<file path="src/rtl/rdft_stage_sequencer.sv">
// -----------------------------------------------------------------------------
// rdft_stage_sequencer
//
// Sequences an N = 2^N_LOG2 point radix-2 RDFT through N_LOG2 stages. It
// issues one butterfly per cycle to the shared complex butterfly/scale unit.
// Each issue's operand addresses are delayed by SCALE_LAT cycles, so the
// results are written back in place. A start/busy/done handshake links this
// block to the frame buffer controller.
//
// Optional feature macro: RDFT_STAGE_SCALE_EN
//   defined     : op_scale follows op_valid during the final stage
//                 (this is the final-stage gain compensation)
//   not defined : op_scale is tied low; the port remains present
//
// Parameters:
//   N_LOG2    log2 of the transform length (1..10)
//   SCALE_LAT latency of the butterfly/scale unit in cycles (1..8)
//   AW        address width
//
// Ports:
//   clk        rising-edge clock
//   rst        asynchronous active-high reset; abandons any frame in flight
//   start      begin a transform (accepted only while idle)
//   stall      freeze issue for this cycle (buffer port conflict)
//   busy       high from start acceptance until done
//   done       one-cycle pulse after the last write-back
//   op_valid   addr_a/addr_b/tw_idx/op_scale are valid this cycle
//   addr_a     butterfly top operand address
//   addr_b     butterfly bottom operand address
//   tw_idx     twiddle ROM index
//   stage      stage number of the current/last issue
//   op_scale   scale-by-2 request to the datapath
//   wr_en      write-back strobe (op_valid delayed SCALE_LAT cycles)
//   wr_addr_a  addr_a delayed SCALE_LAT cycles
//   wr_addr_b  addr_b delayed SCALE_LAT cycles
// -----------------------------------------------------------------------------
module rdft_stage_sequencer #(
  parameter int N_LOG2    = 3,
  parameter int SCALE_LAT = 1,
  parameter int AW        = N_LOG2,
  localparam int TW       = (AW > 1) ? AW - 1 : 1,
  localparam int SW       = (N_LOG2 > 1) ? $clog2(N_LOG2) : 1
) (
  input  logic          clk,
  input  logic          rst,
  input  logic          start,
  input  logic          stall,
  output logic          busy,
  output logic          done,
  output logic          op_valid,
  output logic [AW-1:0] addr_a,
  output logic [AW-1:0] addr_b,
  output logic [TW-1:0] tw_idx,
  output logic [SW-1:0] stage,
  output logic          op_scale,
  output logic          wr_en,
  output logic [AW-1:0] wr_addr_a,
  output logic [AW-1:0] wr_addr_b
);

  localparam int            BW     = (N_LOG2 > 1) ? N_LOG2 - 1 : 1;
  localparam logic [BW-1:0] B_LAST = BW'((1 << (N_LOG2 - 1)) - 1);
  localparam logic [SW-1:0] S_LAST = SW'(N_LOG2 - 1);
  localparam logic [3:0]    D_LAST = 4'(SCALE_LAT - 1);

  typedef enum logic [1:0] {
    ST_IDLE  = 2'd0,
    ST_RUN   = 2'd1,
    ST_DRAIN = 2'd2,
    ST_DONE  = 2'd3
  } state_t;

  state_t        state_r, state_nx_s;
  logic [BW-1:0] b_r, b_nx_s;
  logic [SW-1:0] s_r, s_nx_s;
  logic [3:0]    cnt_r, cnt_nx_s;
  logic          issue_s;
  logic          last_b_s;
  logic          last_s_s;
  logic          scale_s;

  logic [31:0]   b32_s, s32_s, half32_s, pos32_s, grp32_s, a32_s, bb32_s, tw32_s;
  logic [AW-1:0] addr_a_s, addr_b_s;
  logic [TW-1:0] tw_idx_s;

  logic          wr_v_r [SCALE_LAT];
  logic [AW-1:0] wr_a_r [SCALE_LAT];
  logic [AW-1:0] wr_b_r [SCALE_LAT];

  assign last_b_s = (b_r == B_LAST);
  assign last_s_s = (s_r == S_LAST);

`ifdef RDFT_STAGE_SCALE_EN
  assign scale_s = issue_s & last_s_s;
`else
  assign scale_s = 1'b0;
`endif

  // Butterfly address and twiddle generation for the (stage, butterfly) pair.
  // The arithmetic uses 32 bits so the shifts never overflow, then narrows.
  always_comb begin
    b32_s    = 32'(b_r);
    s32_s    = 32'(s_r);
    half32_s = 32'd1 << s32_s;
    pos32_s  = b32_s & (half32_s - 32'd1);
    grp32_s  = b32_s >> s32_s;
    a32_s    = (grp32_s << (s32_s + 32'd1)) | pos32_s;
    bb32_s   = a32_s + half32_s;
    tw32_s   = pos32_s << (32'(N_LOG2 - 1) - s32_s);
  end

  assign addr_a_s = AW'(a32_s);
  assign addr_b_s = AW'(bb32_s);
  assign tw_idx_s = TW'(tw32_s);

  // FSM state and the butterfly/stage/drain counters.
  always_ff @(posedge clk or posedge rst) begin
    if (rst) begin
      state_r <= ST_IDLE;
      b_r     <= '0;
      s_r     <= '0;
      cnt_r   <= 4'd0;
    end else begin
      state_r <= state_nx_s;
      b_r     <= b_nx_s;
      s_r     <= s_nx_s;
      cnt_r   <= cnt_nx_s;
    end
  end

  // Next state, counter updates and the issue decision.
  always_comb begin
    state_nx_s = state_r;
    b_nx_s     = b_r;
    s_nx_s     = s_r;
    cnt_nx_s   = cnt_r;
    issue_s    = 1'b0;
    case (state_r)
      ST_IDLE: begin
        if (start) begin
          state_nx_s = ST_RUN;
          b_nx_s     = '0;
          s_nx_s     = '0;
        end else begin
          state_nx_s = ST_IDLE;
        end
      end
      ST_RUN: begin
        if (!stall) begin
          issue_s = 1'b1;
          if (last_b_s) begin
            // The next stage follows directly, with no bubble between stages.
            b_nx_s = '0;
            if (last_s_s) begin
              state_nx_s = ST_DRAIN;
              cnt_nx_s   = 4'd0;
            end else begin
              s_nx_s = s_r + SW'(1);
            end
          end else begin
            b_nx_s = b_r + BW'(1);
          end
        end else begin
          issue_s = 1'b0;
        end
      end
      ST_DRAIN: begin
        // Wait until the write-back pipeline has emptied.
        if (cnt_r == D_LAST) begin
          state_nx_s = ST_DONE;
        end else begin
          cnt_nx_s = cnt_r + 4'd1;
        end
      end
      ST_DONE: begin
        state_nx_s = ST_IDLE;
      end
      default: begin
        state_nx_s = ST_IDLE;
      end
    endcase
  end

  // Registered issue outputs and handshake. The address outputs hold while no
  // issue is made.
  always_ff @(posedge clk or posedge rst) begin
    if (rst) begin
      busy     <= 1'b0;
      done     <= 1'b0;
      op_valid <= 1'b0;
      op_scale <= 1'b0;
      addr_a   <= '0;
      addr_b   <= '0;
      tw_idx   <= '0;
      stage    <= '0;
    end else begin
      busy     <= (state_nx_s != ST_IDLE);
      done     <= (state_r == ST_DONE);
      op_valid <= issue_s;
      op_scale <= scale_s;
      if (issue_s) begin
        addr_a <= addr_a_s;
        addr_b <= addr_b_s;
        tw_idx <= tw_idx_s;
        stage  <= s_r;
      end else if ((state_r == ST_IDLE) && start) begin
        stage <= '0;
      end
    end
  end

  // Write-back delay line. It shifts every cycle, so issues made before a
  // stall still retire during the stall.
  always_ff @(posedge clk or posedge rst) begin
    if (rst) begin
      for (int i = 0; i < SCALE_LAT; i++) begin
        wr_v_r[i] <= 1'b0;
        wr_a_r[i] <= '0;
        wr_b_r[i] <= '0;
      end
    end else begin
      wr_v_r[0] <= op_valid;
      wr_a_r[0] <= addr_a;
      wr_b_r[0] <= addr_b;
      for (int i = 1; i < SCALE_LAT; i++) begin
        wr_v_r[i] <= wr_v_r[i-1];
        wr_a_r[i] <= wr_a_r[i-1];
        wr_b_r[i] <= wr_b_r[i-1];
      end
    end
  end

  assign wr_en     = wr_v_r[SCALE_LAT-1];
  assign wr_addr_a = wr_a_r[SCALE_LAT-1];
  assign wr_addr_b = wr_b_r[SCALE_LAT-1];

endmodule

</file>
<file path="config.mk">
export PLATFORM = asap7
export DESIGN_NAME = rdft_stage_sequencer
export DESIGN_NICKNAME = d
export VERILOG_FILES = /design/src/rtl/rdft_stage_sequencer.sv
export SDC_FILE = /design/constraint.sdc
export NUM_CORES = 1
export LEC_CHECK = 0
export ABC_AREA = 1
export BUFFER_PORTS_ARGS = -buffer_cell BUFx2_ASAP7_75t_R
export CAP_MARGIN = 5
export CORE_ASPECT_RATIO = 1.5
export CORE_UTILIZATION = 50
export CORNER = TC
export DETAILED_ROUTE_END_ITERATION = 16
export GPL_TIMING_DRIVEN = 0
export PLACE_DENSITY = 0.78
export SLEW_MARGIN = 20
export SYNTH_ARGS = -nofsm -noshare
export SYNTH_HDL_FRONTEND = slang
export SYNTH_SLANG_ARGS = --single-unit
export TNS_END_PERCENT = 20
</file>
<file path="constraint.sdc">
# times in ps, capacitances in fF
create_clock -name clk -period 210 [get_ports clk]
set_input_delay 42 -clock clk [delete_from_list [all_inputs] [get_ports clk]]
set_output_delay 42 -clock clk [all_outputs]
set_load 1 [all_outputs]
</file>
==> insert_results.sql, run 1 <==
INSERT INTO impl_metrics (metric_group, metric, value, unit) VALUES
('layout', 'flow.area_growth_from_synthesis', '32.0', '%'),
('clock_tree', 'cts_tree', 'built', ''),
('power', 'totalPowerFinal', '0.820', 'mW'),
('detailed_routing', 'route.detailed.wl_per_inst', '1.29', 'microns'),
('power', 'internal_power', '0.492', 'mW'),
('grt', 'globalRoute.totalOverflow', '0', ''),
('timing', 'timing.final.ws_setup', '-12.5', 'ps'),
('power', 'static-leakage-power', '18.8', 'nW'),
('detailed_routing', 'wl_m2', '107', 'microns'),
('yosys', 'synth_seq_area_share', '52.6', '%'),
('detailed_routing', 'first_iter_violations', '6', ''),
('place', 'dpl.cell_count', '256', ''),
('yosys', 'flip_flop_and_latch_count_after_synthesis', '30', ''),
('detailed_routing', 'drtAntennaViolNets', '0', ''),
('layout', 'register_area', '11.4', 'sq um'),
('grt', 'grt_pass1_vias', '1337', ''),
('detailed_routing', 'vias_per_cell', '5.12', ''),
('yosys', 'cell_area_synth', '21.6', 'sq um'),
('worst_hold_path', 'timing.hold.worst.class', 'in -> async', ''),
('clock_tree', 'number_of_clock_sinks', '30', ''),
('timing', 'maxClockFrequency', '4.49', 'GHz'),
('status', 'failed_checks', 'setup timing', ''),
('timing', 'setup_total_negative_slack', '-121', 'ps'),
('worst_setup_path', 'critical_path_cell_by_cell', 'INVx3 -> NOR2x1 -> AOI21x1 -> NOR3x1 -> OAI21x1', ''),
('place', 'preCtsSetupSlack', '-34.5', 'ps'),
('worst_setup_path', 'critical-path-top-delay-family', 'flip-flops', ''),
('die', 'core-area', '41.4', 'sq um'),
('timing', 'layout_worst_path_cycle_share', '106', '%'),
('status', 'outcome', 'complete, but fails checks', ''),
('grt', 'grt.m4_usage', '2.47', '%'),
('timing', 'slew-limit-headroom', '79.9', '%'),
('power', 'p_clk_share', '15.5', '%'),
('worst_setup_path', 'critical_path_peak_fanout', '5', ''),
('timing', 'report.final.slew_viol_count', '0', ''),
('die', 'die_w', '7.37', 'microns'),
('place', 'gpl.final_weighted_congestion', '0.504', ''),
('grt', 'first_pass_grt_wire_length', '575', 'microns'),
('layout', 'mostFrequentLayoutCells', 'DFFASRHQNx1, TIEHIx1, BUFx2, INVx1, NAND2x1', ''),
('yosys', 'synth_top_cell_area_share', '52.6', '%'),
('detailed_routing', 'route.final.wire_length', '356', 'microns'),
('grt', 'grt_start_max_net_pins', '31', ''),
('power', 'power.net_switching', '0.328', 'mW'),
('yosys', 'synthesis.area_per_instance', '0.148', 'sq um'),
('detailed_routing', 'via_count_of_the_routed_design', '1408', ''),
('yosys', 'synth.yosys.warnings', '1', ''),
('timing', 'hold_ws', '13.1', 'ps'),
('layout', 'final.fill_count', '216', ''),
('clock_tree', 'clock-root-buffer', 'BUFx2', ''),
('yosys', 'synth.largest_area_cell', 'DFFASRHQNx1', ''),
('layout', 'layoutNonFillerInstCount', '275', ''),
('layout', 'number_of_nets_in_the_final_layout', '220', ''),
('worst_setup_path', 'critical_path.endpoint_type', 'flop', ''),
('detailed_routing', 'first_pass_iters', '2', ''),
('timing', 'timing.clock.skew', '4.87', 'ps'),
('die', 'boundaryPins', '25', ''),
('clock_tree', 'insertion_delay', '52', 'ps'),
('worst_setup_path', 'timing.critical_path.buf_inv', '1', ''),
('timing', 'max_slew.worst_pin.slew', '64.3', 'ps'),
('power', 'power.share.combinational', '47.4', '%'),
('worst_setup_path', 'worst-endpoint-required', '246', 'ps'),
('yosys', 'synth_flop_cell', 'DFFASRHQNx1', ''),
('timing', 'hold_viol', '0', ''),
('layout', 'layout_cell_share_with_drive_strength_beyond_1', '30.0', '%'),
('yosys', 'synth_async_sr_flop_share', '100', '%'),
('power', 'ir_drop', '13300', 'uV'),
('timing', 'setup_viol', '16', ''),
('yosys', 'ys_types', '26', ''),
('grt', 'grt_util_m3', '13.8', '%'),
('power', 'powerDensity', '28800', 'nW/um^2'),
('detailed_routing', 'detailroute.wirelength.m3', '202', 'microns'),
('clock_tree', 'htree_levels', '2', '');
## flip-flops by register name, indices dropped and copies added (netlist names)
register and cells:
addr_a 3, addr_b 3, b_r 2, busy 1, cnt_r 4, done 1, op_valid 1, s_r 2
stage 2, state_r 2, tw_idx 2, wr_addr_a 3, wr_addr_b 3, wr_en 1
## cell type report
type	count	area share (%)
sequential	30	39.9
multi-input combinational	79	29.9
timing repair buffer	34	10.3
tap	58	5.93
inverter	32	5.21
tie	31	4.75
clock buffer	7	2.71
buffer	3	1.07
clock inverter	1	0.256
## metal layers
metal | part of all wire (%) | vias up
M1 | - | 555
M2 | 30 | 771
M3 | 57 | 64
M4 | 7.6 | 18
M5 | 5.1 | 0
M6 | 0 | 0
M7 | 0 | -
## worst register-to-register path, stage delays in order, from the launching register on
cell         delay (ps)
DFFASRHQNx1          80
INVx3                19
NOR2x1               31
AOI21x1              25
NOR3x1               32
OAI21x1              20
## final timing paths
check / endpoint / slack [ps] / cells past startpoint / startpoint
max in group asynchronous: s_r[1]$_DFFE_PP0P_ / 109 / 5 / rst
worst min-delay path: state_r[0]$_DFF_PP0_ / 13 / 3 / rst
min in group clk: state_r[0]$_DFF_PP0_ / 18 / 3 / stall
worst min register to register: wr_en$_DFF_PP0_ / 49 / 1 / op_valid$_DFF_PP0_
worst max register to register: cnt_r[2]$_DFFE_PP0P_ / -12 / 5 / state_r[0]$_DFF_PP0_
worst max-delay path: cnt_r[2]$_DFFE_PP0P_ / -12 / 5 / state_r[0]$_DFF_PP0_
## through the flow
stage,utilization (%),area (sq um)
finish,68.8,28.5
global route,68.8,28.5
CTS,67.7,28.1
detailed placement,63.3,26.2
global placement,63.3,26.2
floorplan,-,22.9
## power groups by stage
stage	Combinational, mW	Clock (mW)	Sequential, mW
floorplan	0.267	0	0.311
global placement	0.338	0	0.316
finish	0.389	0.127	0.304
CTS	0.384	0.128	0.304
detailed placement	0.345	0	0.318
global route	0.409	0.133	0.307
## repair_timing
action / CTS / global route
hold buffers: 0 / 1
setup endpoints to repair: 22 / 20
gates cloned: 0 / 0
pin swaps: 5 / 1
endpoints found under the hold margin: 0 / 6
setup buffers: 8 / 0
gates resized for setup: 3 / 4
## Yosys cell counts (2+ instances only)
master,instances
AOI21x1,6
DFFASRHQNx1,30
NOR2x2,3
NAND2x1,16
AO21x1,7
NAND3x1,4
OA21x2,3
AO22x2,2
NOR2x1,13
OAI21x1,12
OR3x1,5
NOR3x1,2
INVx1,30
## cells by family after synthesis
kind of cell / synth area share [%]
buf+inv: 8.10
other cells: 0.405
flops: 52.6
simple gates: 22.1
compound gates: 16.0
xor+xnor: 0.742
No activity file was read; power rests on OpenSTA's default activity.
==> run 2, diff against run 1 <==
- CELL_PAD_IN_SITES_DETAIL_PLACEMENT: default -> 1
- CELL_PAD_IN_SITES_GLOBAL_PLACEMENT: default -> 1
- CORE_UTILIZATION: 50 -> 41
==> run 2 against run 1 <==
Against the previous run:
- the flow still finishes with violations (setup timing)
- critical path depth grew 2
- core utilization shrank 12 points
- critical endpoint is now s_r[0]$_DFFE_PP0P_
- final area grew 1.6%
- largest power group unchanged
- sequential power is essentially flat
- die area grew 17%
- hold slack gained 1.4 ps
- power is essentially flat
- fmax grew 0.32%
==> insert_results.sql, run 2 (same netlist as run 1, synthesis figures left out) <==
INSERT INTO impl_metrics (metric_group, metric, value, unit) VALUES
('worst_setup_path', 'max_stage_delay', '59', 'ps'),
('detailed_routing', 'via_count_of_the_routed_design', '1424', ''),
('clock_tree', 'cts_tree', 'built', ''),
('die', 'die_w', '7.93', 'microns'),
('worst_setup_path', 'critical_path_peak_fanout', '8', ''),
('power', 'static-leakage-power', '19.7', 'nW'),
('run', 'maxCapViolCount', '0', ''),
('timing', 'layout_worst_path_cycle_share', '106', '%'),
('status', 'outcome', 'complete, but fails checks', ''),
('grt', 'grt_start_max_net_pins', '31', ''),
('timing', 'timing.final.ws_setup', '-11.8', 'ps'),
('layout', 'final_design_area_no_fill', '29.0', 'sq um'),
('worst_setup_path', 'critical-path-top-delay-family', 'flip-flops', ''),
('clock_tree', 'htree_levels', '2', ''),
('layout', 'number_of_nets_in_the_final_layout', '223', ''),
('timing', 'timing.clock.skew', '3.98', 'ps'),
('clock_tree', 'cts_hold_repair.buffers', '0', ''),
('layout', 'regMostFlops', 'cnt_r', ''),
('clock_tree', 'max-clock-path-buffers', '2', ''),
('detailed_routing', 'drc_errors', '0', ''),
('timing', 'hold_ws', '14.4', 'ps'),
('layout', 'flow.area_growth_from_synthesis', '34.1', '%'),
('layout', 'final.fill_count', '365', ''),
('timing', 'setup_viol', '11', ''),
('die', 'die_height', '10.9', 'microns'),
('die', 'boundaryPins', '25', ''),
('power', 'p_clk_share', '15.3', '%'),
('layout', 'mostFrequentLayoutCells', 'DFFASRHQNx1, TIEHIx1, BUFx2, INVx1, BUFx3', ''),
('die', 'core-area', '50.9', 'sq um'),
('place', 'detailedPlacementHpwl', '305', 'microns'),
('worst_setup_path', 'crit_type', 'reg -> reg', ''),
('detailed_routing', 'route.detailed.wl_per_inst', '1.40', 'microns'),
('worst_setup_path', 'critical_path_cell_by_cell', 'BUFx3 -> NOR2x1 -> INVx1 -> NOR2x1 -> AOI21x1 -> NAND2x1 -> OAI21x1', ''),
('place', 'placed_area', '26.4', 'sq um'),
('clock_tree', 'number_of_clock_sinks', '30', ''),
('power', 'netSwitchingFraction', '40.1', '%'),
('layout', 'multiInputGateArea', '8.70', 'sq um'),
('die', 'floorplan.initialDensity', '42.5', '%'),
('worst_setup_path', 'arrival_time_of_the_worst_setup_path', '254', 'ps'),
('status', 'failed_checks', 'setup timing', ''),
('timing', 'final_period_minus_worst_setup_slack', '222', 'ps'),
('timing', 'maxClockFrequency', '4.51', 'GHz'),
('detailed_routing', 'vias_per_cell', '5.01', ''),
('timing', 'setup_total_negative_slack', '-61.7', 'ps'),
('detailed_routing', 'drtAntennaViolNets', '0', ''),
('timing', 'max_slew.worst_pin.slew', '128', 'ps'),
('layout', 'n_antenna_cell', '0', ''),
('power', 'ir_drop', '13600', 'uV'),
('worst_setup_path', 'worst-endpoint-required', '242', 'ps'),
('layout', 'layoutNonFillerInstCount', '284', ''),
('detailed_routing', 'route.final.wire_length', '399', 'microns'),
('grt', 'globalRoute.totalOverflow', '0', ''),
('worst_setup_path', 'setup.worst_path.start_class', 'flop', ''),
('worst_setup_path', 'standard_cell_with_the_maximum_stage_delay_on_the_critical_path', 'DFFASRHQNx1', ''),
('grt', 'first_pass_grt_wire_length', '639', 'microns'),
('clock_tree', 'clock-root-buffer', 'BUFx2', ''),
('clock_tree', 'worst_setup_hold_path_clk_slew', '29', 'ps'),
('clock_tree', 'insertion_delay', '51', 'ps'),
('timing', 'slew-limit-headroom', '59.9', '%'),
('place', 'gpl.final_weighted_congestion', '0.481', ''),
('worst_setup_path', 'timing.critical_path.buf_inv', '2', ''),
('worst_hold_path', 'timing.hold.worst.class', 'in -> async', ''),
('clock_tree', 'cts_inserted_buffers', '5', ''),
('timing', 'rsz0062_at_grt', 'yes', ''),
('worst_setup_path', 'crit_path_frequent_cell', 'NOR2x1', ''),
('layout', 'register_area', '11.4', 'sq um'),
('timing', 'hold_viol', '0', ''),
('layout', 'largest_register_ff_count', '4', ''),
('power', 'powerDensity', '28300', 'nW/um^2'),
('worst_setup_path', 'critical_path.endpoint_type', 'flop', ''),
('die', 'fp.dieArea', '86.3', 'sq um'),
('layout', 'layout_cell_share_with_drive_strength_beyond_1', '32.3', '%'),
('place', 'port-buffer-count', '23', ''),
('power', 'power.share.combinational', '47.4', '%'),
('grt', 'grt_use_total', '5.94', '%'),
('detailed_routing', 'first_pass_iters', '2', ''),
('grt', 'grt_pass1_vias', '1404', ''),
('power', 'power.net_switching', '0.329', 'mW'),
('place', 'dpl.cell_count', '262', ''),
('die', 'placement_rows', '32', ''),
('detailed_routing', 'first_iter_violations', '11', ''),
('power', 'internal_power', '0.492', 'mW'),
('power', 'power.sequential.fraction', '37.4', '%'),
('timing', 'report.final.slew_viol_count', '0', '');
run 2: cell types whose count changed in the layout (fill, tap and decap cells not counted):
cell,before,now
NOR2x2,3,5
BUFx2,29,28
NOR2x1,13,11
NAND2x1,14,13
BUFx3,7,14
NAND2x2,3,4
BUFx6f,6,3
run 2: layout make-up:
class | instances | area share, %
timing repair buffer | 37 | 10.5
tap | 64 | 6.44
clock inverter | 1 | 0.252
inverter | 32 | 5.13
clock buffer | 7 | 2.67
multi-input combinational | 79 | 30.0
sequential | 30 | 39.3
tie | 31 | 4.68
buffer | 3 | 1.06
run 2: timing repair:
item,4_1_cts,5_1_grt
resized for setup,6,3
setup buffers,7,7
pin swaps,6,6
setup endpoints to repair,22,21
run 2: metrics by stage:
step,setup WS [ps],power (mW),utilization [%]
6_report,-11.8,0.821,57.0
5_1_grt,-21.9,0.856,57.0
2_1_floorplan,-21.2,0.578,-
3_5_place_dp,-35.4,0.666,51.9
4_1_cts,-14.0,0.818,55.6
3_3_place_gp,-33.8,0.656,51.9
run 2: layer usage:
layer	vias to the layer above	wire (microns)	share of wire [%]	GRT usage, %
M1	561	-	-	-
M2	794	123	31	10.4
M3	50	230	58	13.4
M4	19	25	6.3	2.16
M5	0	19	4.8	2.67
M6	0	0	0	0
M7	-	0	0	0
run 2: final timing paths:
check | cells after the start | end | startpoint | slack, ps
setup / recovery | 7 | s_r[0]$_DFFE_PP0P_ | b_r[0]$_DFFE_PP0P_ | -12
hold / removal | 2 | op_valid$_DFF_PP0_ | rst | 14
setup reg to reg | 7 | s_r[0]$_DFFE_PP0P_ | b_r[0]$_DFFE_PP0P_ | -12
hold reg to reg | 1 | wr_addr_b[0]$_DFF_PP0_ | addr_b[0]$_DFFE_PP0P_ | 48
max in group asynchronous | 2 | stage[1]$_DFFE_PP0P_ | rst | 164
min in group clk | 3 | state_r[0]$_DFF_PP0_ | stall | 21
run 2: power groups by stage:
| stage | clock (mW) | sequential, mW | combinational, mW |
|---|---|---|---|
| final | 0.125 | 0.307 | 0.389 |
| after global routing | 0.132 | 0.312 | 0.412 |
| after CTS | 0.128 | 0.308 | 0.382 |
| after detailed placement | 0 | 0.320 | 0.346 |
| after global placement | 0 | 0.317 | 0.339 |
| after floorplan | 0 | 0.311 | 0.267 |
run 2: worst reg2reg max path, stage by stage (launching register included):
cell         delay, ps
DFFASRHQNx1         59
BUFx3               27
NOR2x1              20
INVx1               25
NOR2x1              18
AOI21x1             28
NAND2x1             17
OAI21x1             10
==> run 3, diff against run 2 <==
- CORE_UTILIZATION: 41 -> 45
- PLACE_DENSITY: 0.78 -> 0.81
- clock period: 210 -> 255 ps (I/O delays scaled with it)
==> run 3 against run 2 <==
Against the previous run:
- the flow now finishes without violations
- register-to-register slack better by 21 ps
- via count decreased by 2.5%
- sequential power is 17% lower
- clock power decreased by 21%
- clock-buffer cell count increased by 1
- routed wire length down 5.8%
- final area fell by 4.6%
- non-clock buffer count down 10
- die area is 7.0% lower
- worst setup slack better by 21 ps
- critical path type unchanged
- largest power group unchanged
- highest routed layer unchanged
==> insert_results.sql, run 3 (same netlist as run 1, synthesis figures left out) <==
INSERT INTO impl_metrics (metric_group, metric, value, unit) VALUES
('worst_setup_path', 'critical_path_peak_fanout', '8', ''),
('die', 'placement_rows', '31', ''),
('worst_hold_path', 'timing.hold.worst.class', 'in -> async', ''),
('timing', 'setup_total_negative_slack', '0', 'ps'),
('timing', 'timing.final.ws_setup', '8.78', 'ps'),
('clock_tree', 'htree_levels', '2', ''),
('place', 'preCtsSetupSlack', '8.34', 'ps'),
('detailed_routing', 'first_pass_iters', '2', ''),
('worst_setup_path', 'worst-endpoint-required', '286', 'ps'),
('place', 'placed_area', '26.4', 'sq um'),
('detailed_routing', 'route.final.wire_length', '376', 'microns'),
('detailed_routing', 'drtAntennaViolNets', '0', ''),
('detailed_routing', 'route.detailed.wl_per_inst', '1.38', 'microns'),
('timing', 'maxClockFrequency', '4.06', 'GHz'),
('die', 'floorplan.initialDensity', '46.0', '%'),
('worst_setup_path', 'crit_type', 'reg -> reg', ''),
('power', 'ir_drop', '8090', 'uV'),
('grt', 'globalRoute.totalOverflow', '0', ''),
('grt', 'grt_pass1_vias', '1399', ''),
('die', 'die_height', '10.5', 'microns'),
('clock_tree', 'clock-root-buffer', 'BUFx2', ''),
('place', 'gpl.final_weighted_congestion', '0.483', ''),
('timing', 'report.final.slew_viol_count', '0', ''),
('timing', 'hold_viol', '0', ''),
('place', 'port-buffer-count', '23', ''),
('layout', 'n_antenna_cell', '0', ''),
('power', 'powerDensity', '23400', 'nW/um^2'),
('layout', 'largest_register_ff_count', '4', ''),
('layout', 'mostFrequentLayoutCells', 'INVx1, BUFx2, DFFASRHQNx1, TIEHIx1, NAND2x1', ''),
('worst_setup_path', 'setup.worst_path.start_class', 'flop', ''),
('grt', 'grt_start_max_net_pins', '31', ''),
('grt', 'first_pass_grt_wire_length', '652', 'microns'),
('detailed_routing', 'via_count_of_the_routed_design', '1388', ''),
('die', 'boundaryPins', '25', ''),
('timing', 'max_slew.worst_pin.slew', '88.6', 'ps'),
('timing', 'slew-limit-headroom', '72.3', '%'),
('timing', 'rsz0062_at_grt', 'yes', ''),
('place', 'detailedPlacementHpwl', '308', 'microns'),
('layout', 'layout_cell_share_with_drive_strength_beyond_1', '24.8', '%'),
('layout', 'number_of_nets_in_the_final_layout', '213', ''),
('clock_tree', 'cts_inserted_buffers', '5', ''),
('grt', 'grt_use_total', '6.39', '%'),
('layout', 'regMostFlops', 'cnt_r', ''),
('clock_tree', 'cts_tree', 'built', ''),
('timing', 'setup_viol', '0', ''),
('power', 'totalPowerFinal', '0.647', 'mW'),
('run', 'maxCapViolCount', '0', ''),
('layout', 'flow.area_growth_from_synthesis', '27.9', '%'),
('timing', 'final_period_minus_worst_setup_slack', '246', 'ps'),
('clock_tree', 'cts_hold_repair.buffers', '0', ''),
('worst_setup_path', 'critical_path.endpoint_type', 'flop', ''),
('clock_tree', 'max-clock-path-buffers', '2', ''),
('detailed_routing', 'drc_errors', '0', ''),
('clock_tree', 'number_of_clock_sinks', '30', ''),
('clock_tree', 'worst_setup_hold_path_clk_slew', '28', 'ps'),
('power', 'static-leakage-power', '16.9', 'nW'),
('worst_setup_path', 'arrival_time_of_the_worst_setup_path', '277', 'ps'),
('layout', 'final_design_area_no_fill', '27.6', 'sq um'),
('clock_tree', 'insertion_delay', '50', 'ps'),
('timing', 'layout_worst_path_cycle_share', '96.6', '%'),
('die', 'fp.dieArea', '80.3', 'sq um'),
('die', 'core-area', '47.0', 'sq um'),
('detailed_routing', 'vias_per_cell', '5.10', ''),
('die', 'die_w', '7.66', 'microns'),
('status', 'outcome', 'completed', ''),
('timing', 'timing.clock.skew', '4.29', 'ps'),
('detailed_routing', 'first_iter_violations', '13', ''),
('layout', 'final_core_util', '58.8', '%');
run 3: timing repair:
item | in CTS | in global routing
endpoints found under the setup margin | 0 | 6
gates resized for setup | 0 | 0
setup buffers | 0 | 2
hold endpoints to repair | 0 | 0
run 3: final timing paths:
check                                      from                    to  slack (ps)  depth (start not counted)
hold / removal                              rst    op_valid$_DFF_PP0_          15                          2
setup / recovery           state_r[0]$_DFF_PP0_    s_r[1]$_DFFE_PP0P_           9                          6
max in group asynchronous                   rst  stage[1]$_DFFE_PP0P_         151                          4
min in group clk                          stall  state_r[0]$_DFF_PP0_          33                          3
setup reg to reg           state_r[0]$_DFF_PP0_    s_r[1]$_DFFE_PP0P_           9                          6
hold reg to reg              op_valid$_DFF_PP0_       wr_en$_DFF_PP0_          47                          1
run 3: metrics by stage:
stage / std cells / hold slack (ps)
after CTS: 268 / 32.0
final: 272 / 14.8
after detailed placement: 260 / 50.8
after global placement: 260 / 49.5
after floorplan: 175 / 51.5
after global routing: 272 / 13.5
run 3: critical path, stage by stage, from the launching register on:
cell and delay [ps]:
DFFASRHQNx1 90, INVx3 19, NAND2x2 21, NOR2x2 32, AOI21x1 34, NAND2x1 18
OAI21x1 10
run 3: layout make-up:
type | instances | area [sq um]
Tie cell | 31 | 1.36
Multi-Input combinational cell | 79 | 8.40
Fill cell | 368 | 19.4
Buffer | 3 | 0.306
Inverter | 32 | 1.44
Timing Repair Buffer | 27 | 2.14
Clock buffer | 8 | 0.816
Tap cell | 62 | 1.81
Sequential cell | 30 | 11.4
run 3: layer usage:
| layer | routed length [microns] | vias up | global-route usage, % |
|---|---|---|---|
| M7 | 0 | - | 0 |
| M6 | 0 | 0 | 0 |
| M5 | 17 | 0 | 3.21 |
| M4 | 20 | 19 | 1.81 |
| M3 | 222 | 51 | 14.5 |
| M2 | 116 | 777 | 11.3 |
| M1 | - | 541 | - |
run 3: power by group:
group / switching, mW / leakage [nW] / internal [mW]
Clock: 0.0460 / 0.955 / 0.0531
Sequential: 0.0463 / 5.03 / 0.209
Combinational: 0.165 / 11.0 / 0.128
Total: 0.257 / 16.9 / 0.390
